--- config.mk ---
export PLATFORM = ihp-sg13g2
export DESIGN_NAME = reset_request_gen
export DESIGN_NICKNAME = d
export VERILOG_FILES = /design/src/rtl/reset_request_gen.sv
export SDC_FILE = /design/constraint.sdc
export NUM_CORES = 1
export LEC_CHECK = 0
export ABC_CLOCK_PERIOD_IN_PS = 3400
export BUFFER_PORTS_ARGS = -buffer_cell sg13g2_buf_2
export CORE_MARGIN = 20
export CORE_UTILIZATION = 35
export DETAILED_ROUTE_END_ITERATION = 10
export PLACE_DENSITY = 0.47
export SKIP_LAST_GASP = 1
export SLEW_MARGIN = 20
export SYNTH_ARGS = -nofsm -noshare
export SYNTH_HDL_FRONTEND = slang
export SYNTH_SLANG_ARGS = --single-unit
--- constraint.sdc ---
create_clock -name clk -period 3.4 [get_ports clk]
set_input_delay 0.34 -clock clk [delete_from_list [all_inputs] [get_ports clk]]
set_output_delay 0.34 -clock clk [all_outputs]
set_load 0.01 [all_outputs]
--- src/rtl/reset_request_gen.sv ---
// Pushbutton reset requester: synchronizes and debounces an active-low button,
// issues a fixed-width reset request after a long hold, or a short-press pulse.
module reset_request_gen #(
    parameter int SYNC_STAGES     = 2,
    parameter int DEBOUNCE_CYCLES = 20,
    parameter int HOLD_CYCLES     = 100,
    parameter int PULSE_CYCLES    = 8,
    parameter int COOLDOWN_CYCLES = 50
) (
    input  logic clk,
    input  logic rst,
    input  logic btn_n,
    output logic rst_req,
    output logic short_press,
    output logic pressed,
    output logic busy
);

    localparam logic [15:0] DEB    = 16'(DEBOUNCE_CYCLES);
    localparam logic [15:0] DEB_M1 = 16'(DEBOUNCE_CYCLES - 1);
    localparam logic [15:0] HLD    = 16'(HOLD_CYCLES);
    localparam logic [15:0] PLS    = 16'(PULSE_CYCLES);
    localparam logic [15:0] CDN    = 16'(COOLDOWN_CYCLES);

    typedef enum logic [2:0] {
        IDLE,
        DEBOUNCE,
        HOLD,
        PULSE,
        WAIT_RELEASE,
        COOLDOWN
    } state_t;

    state_t                 state;
    logic [15:0]            cnt;
    logic [15:0]            cnt_inc;
    logic [SYNC_STAGES-1:0] sync;
    logic                   btn_s;

    // Synchronizer resets to all-ones so a reset never looks like a press.
    always_ff @(posedge clk) begin
        if (rst) sync <= '1;
        else     sync <= {sync[SYNC_STAGES-2:0], btn_n};
    end

    assign btn_s   = ~sync[SYNC_STAGES-1];
    assign cnt_inc = (cnt == 16'hFFFF) ? cnt : cnt + 16'd1;

    // NOTE: every state register here uses <=, so all updates see pre-edge values.
    always_ff @(posedge clk) begin
        if (rst) begin
            state       <= IDLE;
            cnt         <= '0;
            rst_req     <= 1'b0;
            short_press <= 1'b0;
            pressed     <= 1'b0;
            busy        <= 1'b0;
        end else begin
            short_press <= 1'b0;
            case (state)
                IDLE: begin
                    if (btn_s) begin
                        state <= DEBOUNCE;
                        cnt   <= 16'd1;
                        busy  <= 1'b1;
                    end
                end
                DEBOUNCE: begin
                    if (!btn_s) begin
                        state <= IDLE;
                        cnt   <= '0;
                        busy  <= 1'b0;
                    end else if (cnt == DEB) begin
                        state   <= HOLD;
                        pressed <= 1'b1;
                        cnt     <= 16'd1;
                    end else begin
                        cnt <= cnt_inc;
                    end
                end
                HOLD: begin
                    if (!btn_s) begin
                        state       <= IDLE;
                        short_press <= 1'b1;
                        pressed     <= 1'b0;
                        cnt         <= '0;
                        busy        <= 1'b0;
                    end else if (cnt == HLD) begin
                        state   <= PULSE;
                        rst_req <= 1'b1;
                        cnt     <= 16'd1;
                    end else begin
                        cnt <= cnt_inc;
                    end
                end
                PULSE: begin
                    if (cnt == PLS) begin
                        state   <= WAIT_RELEASE;
                        rst_req <= 1'b0;
                        cnt     <= '0;
                    end else begin
                        cnt <= cnt_inc;
                    end
                end
                WAIT_RELEASE: begin
                    // cnt holds the number of consecutive released samples seen so far.
                    if (btn_s) begin
                        cnt <= '0;
                    end else if (cnt == DEB_M1) begin
                        state   <= COOLDOWN;
                        pressed <= 1'b0;
                        cnt     <= 16'd1;
                    end else begin
                        cnt <= cnt_inc;
                    end
                end
                COOLDOWN: begin
                    if (cnt == CDN) begin
                        state <= IDLE;
                        cnt   <= '0;
                        busy  <= 1'b0;
                    end else begin
                        cnt <= cnt_inc;
                    end
                end
                default: begin
                    state   <= IDLE;
                    cnt     <= '0;
                    rst_req <= 1'b0;
                    pressed <= 1'b0;
                    busy    <= 1'b0;
                end
            endcase
        end
    end

endmodule
# Word level (Yosys, flattened, before mapping)
# Index checks and enable logic that the tools add are counted.
# classes
add_sub_neg	1
n_reduce_logical	10
mux	35
n_bitwise	4
n_eq_ne	24
# ops
op	n
16-bit 2-to-1 mux	10
16-bit case mux with 6 select lines	1
16-bit by 5-bit == test with 1-bit output, second input constant	2
3-bit 2-to-1 mux	9
2-bit inequality test, second input constant	10
3-bit case mux with 6 select lines	1
16-bit by 1-bit adder with 16-bit output, second input constant	1
16-bit == test, second input constant	1
16-bit by 4-bit == test with 1-bit output, second input constant	1
16-bit by 6-bit == test with 1-bit output, second input constant	1
16-bit by 7-bit == test with 1-bit output, second input constant	1
1-bit 2-to-1 mux	11
1-bit case mux with 4 select lines	2
4-bit AND reduction	2
7-bit AND reduction	1
3-bit by 2-bit == test with 1-bit output, second input constant	2
3-bit == test, second input constant	2
3-bit inequality test, second input constant	2
6-bit AND reduction	1
2-bit OR reduction	3
1-bit NOT	4
4-bit OR reduction	1
3-bit by 1-bit == test with 1-bit output, second input constant	1
3-bit zero test	1
other kinds (3)	3
# totals
regBits	25
input_bits	3

# Longest topological paths before layout
# Gate-level depths: netlist (run 1).
# logic_depth
depth_word	5
ltp_mapped	8

# Worst setup path before layout (run 1)
# OpenSTA, ideal clock, no wires.
# synth_timing
path_type	register -> register
from	register cnt[9]
to	register state[0]
setup_slack_ns	2.047
arrival_time_ns	1.215
n_path_buf	1
setup_time_ns	0.138
path_stages_with_launch	8
cell_sequence	dfrbpq_1 nor4_2 nand4_1 o21ai_1 buf_8 nand4_1 nand2b_1 a221oi_1
# synth_via
elab_chain_len	3
word_cells_on_any_way	11
# synth_rtl
item	line_no	source
from (decl)	35	logic [15:0] cnt;
from (signal assigned)	78	cnt <= cnt_inc;
from (signal assigned)	93	cnt <= cnt_inc;
from (signal assigned)	102	cnt <= cnt_inc;
16-bit by 7-bit == test with 1-bit output, or another cell as far along	88	end else if (cnt == HLD) begin
3-bit inequality test (no source line) / 2-bit inequality test (equally long branches)	-	
7-bit AND reduction (no source line) *	-	
to (signal assigned)	83	state <= IDLE;
to (signal assigned)	89	state <= PULSE;
to (signal assigned)	98	state <= WAIT_RELEASE;
to (decl)	34	state_t state;
# Mark *: on every way between the ends. The rest lies on a longest branch, timed or not.
# A chain may end at the register's enable or synchronous reset.

# Worst setup path in the final report (run 1)
# layout_timing
from	register cnt[0]
to	register cnt[4]
# layout_via
elab_chain_len	5
word_cells_on_any_way	17
# layout_rtl
item	line_no	source
16-bit by 1-bit adder with 16-bit output / 16-bit == test (equally long branches)	47	assign cnt_inc = (cnt == 16'hFFFF) ? cnt : cnt + 16'd1;
16-bit 2-to-1 mux	47	
16-bit 2-to-1 mux, on equally long branches	109, 73, 88	
16-bit 2-to-1 mux, on equally long branches	107, 69, 82	
16-bit case mux with 6 select lines *	60	case (state)
# Marks and branches as above.

==> results of run 1 <==
## sequential cells by signal, indices dropped and copies added, names as in the netlist
name	flops
short_press	1
busy	1
sync	2
pressed	1
rst_req	1
cnt	16
state	3
## cell families (layout without fill, tap and decap cells)
| family | after synthesis | count (layout) | synth area share |
|---|---|---|---|
| AND/OR/NAND/NOR | 121 | 121 | 0.330 |
| AO/OA/AOI/OAI | 72 | 72 | 0.220 |
| buffers and inverters | 31 | 48 | 0.0758 |
| flip-flops | 25 | 25 | 0.363 |
| XOR/XNOR | 2 | 2 | 0.00860 |
| other | 1 | 25 | 0.00215 |
## cell type report
type                    count  area (um^2)
clock buffers               5         72.6
inverters                  14         76.2
multi-input cells         195         1890
clock inverters             3         16.3
flip-flops and latches     25         1220
repair buffers             26          200
tie cells                  25          181
fillers                   634         5600
## cell usage in the layout, fill, tap and decap left out, types with 3 or more instances in the layout
master,n
dfrbpq_1,25
tiehi,25
or2_1,3
nand2b_1,5
inv_1,17
nor3_1,11
o21ai_1,30
or4_2,3
a22oi_1,11
nor2b_1,6
nor2_1,32
buf_2,6
nand3_1,10
buf_1,20
nand3b_1,5
and2_1,5
a21o_1,12
nand2_1,21
buf_4,5
a21oi_1,14
nand4_1,8
a221oi_1,5
## power by group through the flow
stage          combinational, mW  clock (mW)  sequential, mW
2_1_floorplan             0.0273           0           0.406
3_3_place_gp              0.0353           0           0.407
3_5_place_dp              0.0350           0           0.407
4_1_cts                   0.0352       0.137           0.401
5_1_grt                   0.0399       0.147           0.401
6_report                  0.0352       0.131           0.401
## synthesized netlist by cell type
master,n,area share
a21o_1,12,0.045
a21oi_1,14,0.038
a221oi_1,5,0.022
a22oi_1,11,0.035
and2_1,5,0.013
and3_1,1,0.0038
and3_2,1,0.0038
buf_1,11,0.024
buf_2,1,0.0027
buf_4,3,0.013
buf_8,2,0.014
dfrbpq_1,25,0.36
inv_1,14,0.023
nand2_1,21,0.045
nand2_2,1,0.0032
nand2b_1,5,0.013
nand3_1,10,0.027
nand3b_1,5,0.019
nand4_1,8,0.026
nor2_1,32,0.069
nor2_2,1,0.0032
nor2b_1,6,0.016
nor3_1,11,0.030
nor3_2,1,0.0048
nor4_1,2,0.0065
nor4_2,2,0.013
o21ai_1,30,0.081
or2_1,3,0.0081
or2_2,1,0.0032
or3_1,1,0.0038
or4_1,1,0.0043
or4_2,3,0.015
tiehi,1,0.0022
xnor2_1,1,0.0043
xor2_1,1,0.0043
## stage by stage
step                hold slack (ps)   util
finish                          289  0.395
global route                    294  0.395
CTS                             294  0.395
detailed placement              274  0.386
global placement                274  0.386
floorplan                       266      -
## per-layer routing
metal | track usage | share of wire
Metal2 | 0.125 | 0.53
Metal3 | 0.0731 | 0.44
Metal4 | 0 | 0.027
Metal5 | 0 | 0
## path summary, 6_finish.rpt
check,startpoint,end,depth (start not counted)
hold reg to reg,sync[0],sync[1],1
setup reg to reg,cnt[0],cnt[4],7
setup / recovery,cnt[0],cnt[4],7
hold / removal,sync[0],sync[1],1
==> results.txt, run 1 <==
Clock Latency Late Sink: 200 ps
Crit Path Max Fanout: 8
critical path launch point type: flop
DR vias/cell: 6.19
CTS tree: built
Mapped Area: 3370 um^2
dpl hpwl: 5110 um
Antenna diodes: 0
Max transition margin: 0.854
Cell Int Power: 0.467 mW
placed instance area: 3570 um^2
placed cell count: 285
CP cell instances: nand3_1 -> nor4_2 -> nand3_1 -> buf_1 -> a21o_1 -> a22oi_1 -> a21o_1
Fin Setup TNS: 0 ps
initial antenna violation count: 0
Slew @ Worst Pin: 367 ps
core area: 9250 um^2
Syn Area/Cell: 13.4 um^2
Sw Share: 0.175
Metal4 WL: 176 um
vias after detailed routing: 1,814
synth unique cells: 35
Buf/Inv on CP: 1
I/O Buffers: 6
crit-path max cell delay: 380 ps
largest net degree at the start of global routing: 9
Overall Global Routing Usage: 0.0478
initial core utilization: 0.365
GR Overflow Total: 0
fin cells: 293
Sink Count: 25
Pwr Density: 155 nW/um^2
post-layout min period: 1900 ps
per-cell routed wire length: 22.3 um
Placement Setup Slack: 1560 ps
clk_skew: 8.02 ps
Detail Route Antenna Nets: 0
routed wl Metal3: 2890 um
H-Tree Depth: 2
CTS Root Cell: buf_4
Worst-path clk slew: 50 ps
Placer Congestion: 0.467
Nets: 295
crit path kind: flop to flop
number of tapcells: 0
status: finished clean
WP data arrival: 1980 ps
PnR Total Power: 0.567 mW
flop2flop setup slack: 1500 ps
Final Cycle Share: 0.557
sequential fraction of the synthesis area: 0.363
net switching power figure: 0.0995 mW
first-pass GRT wire length: 10,800 um
Area Overhead vs Synth: 8.39%
buffer count from post-CTS setup fixing: 0
Total Die Area: 19,100 um^2
Static Leakage: 353 nW
layout cell share with drive strength beyond 1: 0.0717
family with the most delay on the worst path: simple AND/OR/NAND/NOR gates
Yosys warnings: 1
Worst EP required: 3480 ps
post_cts resized: 0
max-fanout violation count: 0
DRC: 0
Achievable Freq: 0.528 GHz
Hold Crit Class: flop to flop
I/O pins: 7
Num CTS Buffers: 5
Fin. Hold Viols: 0
wl on Metal2: 3480 um
fin area: 3660 um^2
VDD IR max: 1.17 mV
Iteration-0 DRC Markers: 111
Reg power frac: 0.707
Max-Cap Viols: 0
CP Capture Type: flop
die span in y: 138 um
vias in the first global route: 1,858
synthesized flop and latch total: 25
clock share of power: 0.231
Syn Inst Count: 252
combinational share of power: 0.062
die width: 138 um
Routed WL: 6550 um
Bufs on Longest Clock Path: 2
setup violators final: 0
RSZ-0062 raised after global routing: false
min setup slack post-route: 1500 ps
CP max-delay cell: nand3_1
CTS Hold Bufs: 0
max-slew violation count: 0
Rows: 25
TritonRoute pass-1 iters: 4
(Power assumes the default switching activity.)
==> inputs of run 2 (changes only) <==
--- a/config.mk
+++ b/config.mk
@@ -5,7 +5,7 @@
 export SDC_FILE = /design/constraint.sdc
 export NUM_CORES = 1
 export LEC_CHECK = 0
-export ABC_CLOCK_PERIOD_IN_PS = 3400
+export ABC_CLOCK_PERIOD_IN_PS = 1800
 export BUFFER_PORTS_ARGS = -buffer_cell sg13g2_buf_2
 export CORE_MARGIN = 20
 export CORE_UTILIZATION = 35
==> constraint.sdc (replaced) <==
create_clock -name clk -period 1.8 [get_ports clk]
set_input_delay 0.18 -clock clk [delete_from_list [all_inputs] [get_ports clk]]
set_output_delay 0.18 -clock clk [all_outputs]
set_load 0.01 [all_outputs]
==> run 2 against run 1 <==
  * Clock power increased by 89%
  * Global-route usage is 0.21 points higher
  * Clock skew increased by 1.3 ps
  * Sequential power rose by 89%
==> results.txt, run 2 (same netlist as run 1, synthesis figures left out) <==
status: finished clean
most frequent cells in the layout: 32 x nor2_1, 30 x o21ai_1, 25 x dfrbpq_1, 25 x tiehi, 25 x buf_1
Rows: 25 (unchanged)
first-pass GRT wire length: 11,100 um (+2.8%)
Detail Route Antenna Nets: 0 (unchanged)
Num CTS Buffers: 5 (unchanged)
wl on Metal2: 3580 um (+2.9%)
post_cts resized: 0 (unchanged)
Fin. Hold Viols: 0 (unchanged)
Reg power frac: 0.705 (-0.002)
WP data arrival: 1700 ps (-280 ps)
Sw Share: 0.177 (+0.00124)
clk_skew: 9.36 ps (+1.33 ps)
Bufs on Longest Clock Path: 2 (unchanged)
I/O pins: 7 (unchanged)
most common library cell in the layout ignoring fill and taps: nor2_1
buffer count from post-CTS setup fixing: 0 (unchanged)
post-layout min period: 1610 ps (-281 ps)
DRC: 0 (unchanged)
combinational share of power: 0.064 (+0.002)
Sink Count: 25 (unchanged)
CTS tree: built
net switching power figure: 0.190 mW (+91%)
CTS Root Cell: buf_4
crit path kind: flop to flop
number of tapcells: 0 (unchanged)
DR vias/cell: 6.26 (+1.2%)
Cell Int Power: 0.884 mW (+89%)
PnR Total Power: 1.07 mW (+89%)
biggest regs: cnt x16, state x3, sync x2
max-fanout violation count: 0 (unchanged)
Total Die Area: 19,100 um^2 (unchanged)
Overall Global Routing Usage: 0.0499 (+0.00209)
RSZ-0062 raised after global routing: false
largest net degree at the start of global routing: 9 (unchanged)
vias in the first global route: 1,863 (+0.27%)
Slew @ Worst Pin: 360 ps (-7.04 ps)
# fillers: 638 (+0.63%)
largest register by flop count: cnt
Worst EP required: 1880 ps (-1600 ps)
Crit Path Max Fanout: 6 (-2)
Pwr Density: 290 nW/um^2 (+87%)
min setup slack post-route: 186 ps (-1320 ps)
max reg flops: 16 (unchanged)
critical path launch point type: flop
Static Leakage: 351 nW (-0.43%)
Metal4 WL: 181 um (+2.8%)
routed wl Metal3: 2860 um (-0.87%)
Achievable Freq: 0.620 GHz (+17%)
Worst-path clk slew: 50 ps (about the same)
initial antenna violation count: 0 (unchanged)
initial core utilization: 0.365 (unchanged)
VDD IR max: 2.17 mV (+86%)
Max transition margin: 0.856 (+0.00281)
Antenna diodes: 0 (unchanged)
Placer Congestion: 0.468 (+0.34%)
Hold Crit Class: input pin to flop
layout cell share with drive strength beyond 1: 0.0736 (+0.00191)
setup violators final: 0 (unchanged)
TritonRoute pass-1 iters: 4 (unchanged)
Fin Setup TNS: 0 ps (unchanged)
Area Overhead vs Synth: 9.89%
GR Overflow Total: 0 (unchanged)
Max-Cap Viols: 0 (unchanged)
CP Capture Type: flop
max-slew violation count: 0 (unchanged)
die width: 138 um (unchanged)
H-Tree Depth: 2 (unchanged)
core area: 9250 um^2 (unchanged)
clock share of power: 0.231 (about the same)
Nets: 301 (+2.0%)
die span in y: 138 um (unchanged)
dpl hpwl: 5240 um (+2.4%)
I/O Buffers: 6 (unchanged)
Final Cycle Share: 0.897 (+0.339)
utilization after layout: 0.401 (+0.00549)
per-cell routed wire length: 22.2 um (-0.79%)
CTS Hold Bufs: 0 (unchanged)
Placement Setup Slack: 197 ps (-1360 ps)
Clock Latency Late Sink: 200 ps (about the same)
vias after detailed routing: 1,873 (+3.3%)
Routed WL: 6630 um (+1.2%)
Iteration-0 DRC Markers: 87 (-22%)
## run 2: cell count changes in the layout (fill, tap and decap cells not counted)
cell	previous run	this run
buf_1	20	25
buf_4	5	6
## run 2: cell type report
cell class              count  area [um^2]  area share
multi-input cells         195         1890       0.509
flip-flops and latches     25         1220       0.330
repair buffers             32          250      0.0675
tie cells                  25          181      0.0489
inverters                  14         76.2      0.0205
clock buffers               5         72.6      0.0196
clock inverters             3         16.3     0.00440
## run 2: worst max-delay path, cell delays in order (launching register included)
cell and delay [ps]:
dfrbpq_1 220, buf_1 150, nand3_1 200, nor4_2 240, nand3_1 240, buf_1 170
a21o_1 120, a22oi_1 80, a21o_1 80
## run 2: per-stage QoR
step           std cells  area [um^2]  hold WS, ps
2_1_floorplan        276         3550          266
4_1_cts              299         3710          140
5_1_grt              299         3710          146
6_report             299         3710          149
3_5_place_dp         291         3620          269
3_3_place_gp         291         3620          271
## run 2: per-layer routing
layer   global-route usage  vias up  part of all wire
Metal1                   -      979                 -
Metal2               0.131      856              0.54
Metal3              0.0753       38              0.43
Metal4                   0        0             0.027
Metal5                   0        -                 0
## run 2: power by group through the flow
| stage | logic (mW) | clock network, mW | registers [mW] |
|---|---|---|---|
| after floorplan | 0.0516 | 0 | 0.767 |
| after global placement | 0.0695 | 0 | 0.769 |
| after detailed placement | 0.0678 | 0 | 0.769 |
| after CTS | 0.0680 | 0.256 | 0.757 |
| after global routing | 0.0788 | 0.283 | 0.757 |
| final | 0.0688 | 0.248 | 0.758 |
## run 2: final timing paths
| check | startpoint | endpoint | slack [ps] | cells past startpoint |
|---|---|---|---|---|
| hold / removal | btn_n | sync[0] | 150 | 2 |
| setup / recovery | cnt[3] | cnt[4] | 190 | 8 |
| setup reg to reg | cnt[3] | cnt[4] | 190 | 8 |
| hold reg to reg | sync[0] | sync[1] | 290 | 1 |
==> inputs of run 3 (changes only) <==
--- a/config.mk
+++ b/config.mk
@@ -8,9 +8,10 @@
 export ABC_CLOCK_PERIOD_IN_PS = 1800
 export BUFFER_PORTS_ARGS = -buffer_cell sg13g2_buf_2
 export CORE_MARGIN = 20
-export CORE_UTILIZATION = 35
+export CORE_UTILIZATION = 50
 export DETAILED_ROUTE_END_ITERATION = 10
-export PLACE_DENSITY = 0.47
+export PLACE_DENSITY = 0.65
+export RECOVER_POWER = 25
 export SKIP_LAST_GASP = 1
 export SLEW_MARGIN = 20
 export SYNTH_ARGS = -nofsm -noshare
==> run 3 against run 2 <==
  * Worst setup slack got worse by 5.7 ps
  * Worst hold slack got worse by 7.8 ps
  * Fmax fell by 0.35%
  * Largest power group unchanged
  * Global-route usage rose by 1.5 points
  * Final cell count rose by 0.33%
  * Non-clock buffer count rose by 1
==> results.txt, run 3 (same netlist as run 1, synthesis figures left out) <==
Metal4 usage: 0 (unchanged)
CTS Root Cell: buf_4
Achievable Freq: 0.617 GHz (-0.35%)
Metal3 usage: 0.109 (+0.0336)
I/O pins: 7 (unchanged)
fin cells: 300 (+0.33%)
DRC: 0 (unchanged)
CP Capture Type: flop
setup violators final: 0 (unchanged)
initial core utilization: 0.521 (+0.156)
initial antenna violation count: 0 (unchanged)
# fillers: 414 (-35%)
Num CTS Buffers: 5 (unchanged)
PnR Total Power: 1.06 mW (-1.4%)
buffer count from post-CTS setup fixing: 0 (unchanged)
CTS tree: built
CP max-delay cell: nand4_1
global route hottest layer: Metal2
number of tapcells: 0 (unchanged)
die span in y: 122 um (-12%)
post-layout min period: 1620 ps (+5.74 ps)
placed instance area: 3620 um^2 (+0.10%)
Placer Congestion: 0.480 (+2.4%)
I/O Buffers: 6 (unchanged)
Critical Path Most Common Cell: nand4_1
family with the most delay on the worst path: simple AND/OR/NAND/NOR gates
Worst-path clk slew: 50 ps (about the same)
hold slack: 141 ps (-7.84 ps)
VDD IR max: 3.86 mV (+77%)
flop2flop setup slack: 180 ps (about the same)
Worst EP required: 1850 ps (-30 ps)
first-pass GRT wire length: 10,800 um (-2.7%)
Area Overhead vs Synth: 9.73%
dpl hpwl: 4940 um (-5.6%)
CP cell instances: buf_1 -> nor2_1 -> nand4_1 -> o21ai_1 -> nand4_1 -> nand2b_1 -> a221oi_1
clk_skew: 7.00 ps (-2.36 ps)
largest register by flop count: cnt
multi-input logic area: 1890 um^2 (unchanged)
GR Util Metal2: 0.154 (+0.0226)
Seq. cell area: 1220 um^2 (unchanged)
most common library cell in the layout ignoring fill and taps: nor2_1
core area: 6480 um^2 (-30%)
Hold Crit Class: input pin to flop
largest net degree at the start of global routing: 9 (unchanged)
crit path kind: flop to flop
DR vias/cell: 6.16 (-1.7%)
Iteration-0 DRC Markers: 147 (+69%)
Nets: 302 (+0.33%)
Detail Route Antenna Nets: 0 (unchanged)
status: finished clean
WP data arrival: 1670 ps (-30 ps)
Final Cycle Share: 0.900 (+0.00319)
Buf/Inv on CP: 1 (-1)
Max-Cap Viols: 0 (unchanged)
Max transition margin: 0.874 (+0.0177)
H-Tree Depth: 2 (unchanged)
Pwr Density: 286 nW/um^2 (-1.3%)
GR Overflow Total: 0 (unchanged)
most frequent cells in the layout: 32 x nor2_1, 30 x o21ai_1, 30 x buf_1
Antenna diodes: 0 (unchanged)
biggest regs: cnt x16, state x3, sync x2
Bufs on Longest Clock Path: 2 (unchanged)
max reg flops: 16 (unchanged)
vias in the first global route: 1,894 (+1.7%)
Clock Latency Late Sink: 200 ps (about the same)
max-slew violation count: 0 (unchanged)
fin area: 3700 um^2 (-0.15%)
Slew @ Worst Pin: 316 ps (-44.3 ps)
Total Die Area: 14,900 um^2 (-22%)
Static Leakage: 176 nW (-50%)
post_cts resized: 0 (unchanged)
RSZ-0062 raised after global routing: false
CTS Hold Bufs: 0 (unchanged)
crit-path max cell delay: 260 ps (+20 ps)
max-fanout violation count: 0 (unchanged)
critical path launch point type: flop
Fin Setup TNS: 0 ps (unchanged)
Fin. Hold Viols: 0 (unchanged)
per-cell routed wire length: 21.0 um (-5.3%)
Routed WL: 6300 um (-5.0%)
Overall Global Routing Usage: 0.0645 (+0.0145)
layout cell share with drive strength beyond 1: 0.0600 (-0.0136)
vias after detailed routing: 1,848 (-1.3%)
Crit Path Max Fanout: 8 (+2)
die width: 122 um (-12%)
Rows: 21 (-16%)
placed cell count: 292 (+0.34%)
TritonRoute pass-1 iters: 4 (unchanged)
Sink Count: 25 (unchanged)
## run 3: layout make-up
type                            count  share of cell area
Timing Repair Buffer               33              0.0661
Tie cell                           25              0.0490
Sequential cell                    25               0.331
Inverter                           14              0.0206
Clock buffer                        5              0.0196
Clock inverter                      3             0.00441
Multi-Input combinational cell    195               0.510
## run 3: worst paths after layout
path | startpoint | depth (start not counted) | to
setup / recovery | cnt[3] | 7 | state[0]
hold / removal | btn_n | 2 | sync[0]
setup reg to reg | cnt[3] | 7 | state[0]
hold reg to reg | sync[0] | 1 | sync[1]
## run 3: where the power goes
| part | switching, mW | total, mW | internal (mW) |
|---|---|---|---|
| combinational | 0.0433 | 0.0662 | 0.0228 |
| clock | 0.126 | 0.234 | 0.108 |
| sequential | 0.00599 | 0.759 | 0.753 |
## run 3: per-stage QoR
| stage | setup WS, ps | utilization |
|---|---|---|
| after global routing | 82.0 | 0.572 |
| final | 180 | 0.572 |
| after floorplan | 447 | - |
| after global placement | 227 | 0.559 |
| after detailed placement | 240 | 0.559 |
| after CTS | 230 | 0.573 |
## run 3: layer usage
layer	routed length [um]	vias to the layer above
Metal5	6	-
Metal4	182	2
Metal3	2950	39
Metal2	3160	830
Metal1	-	977
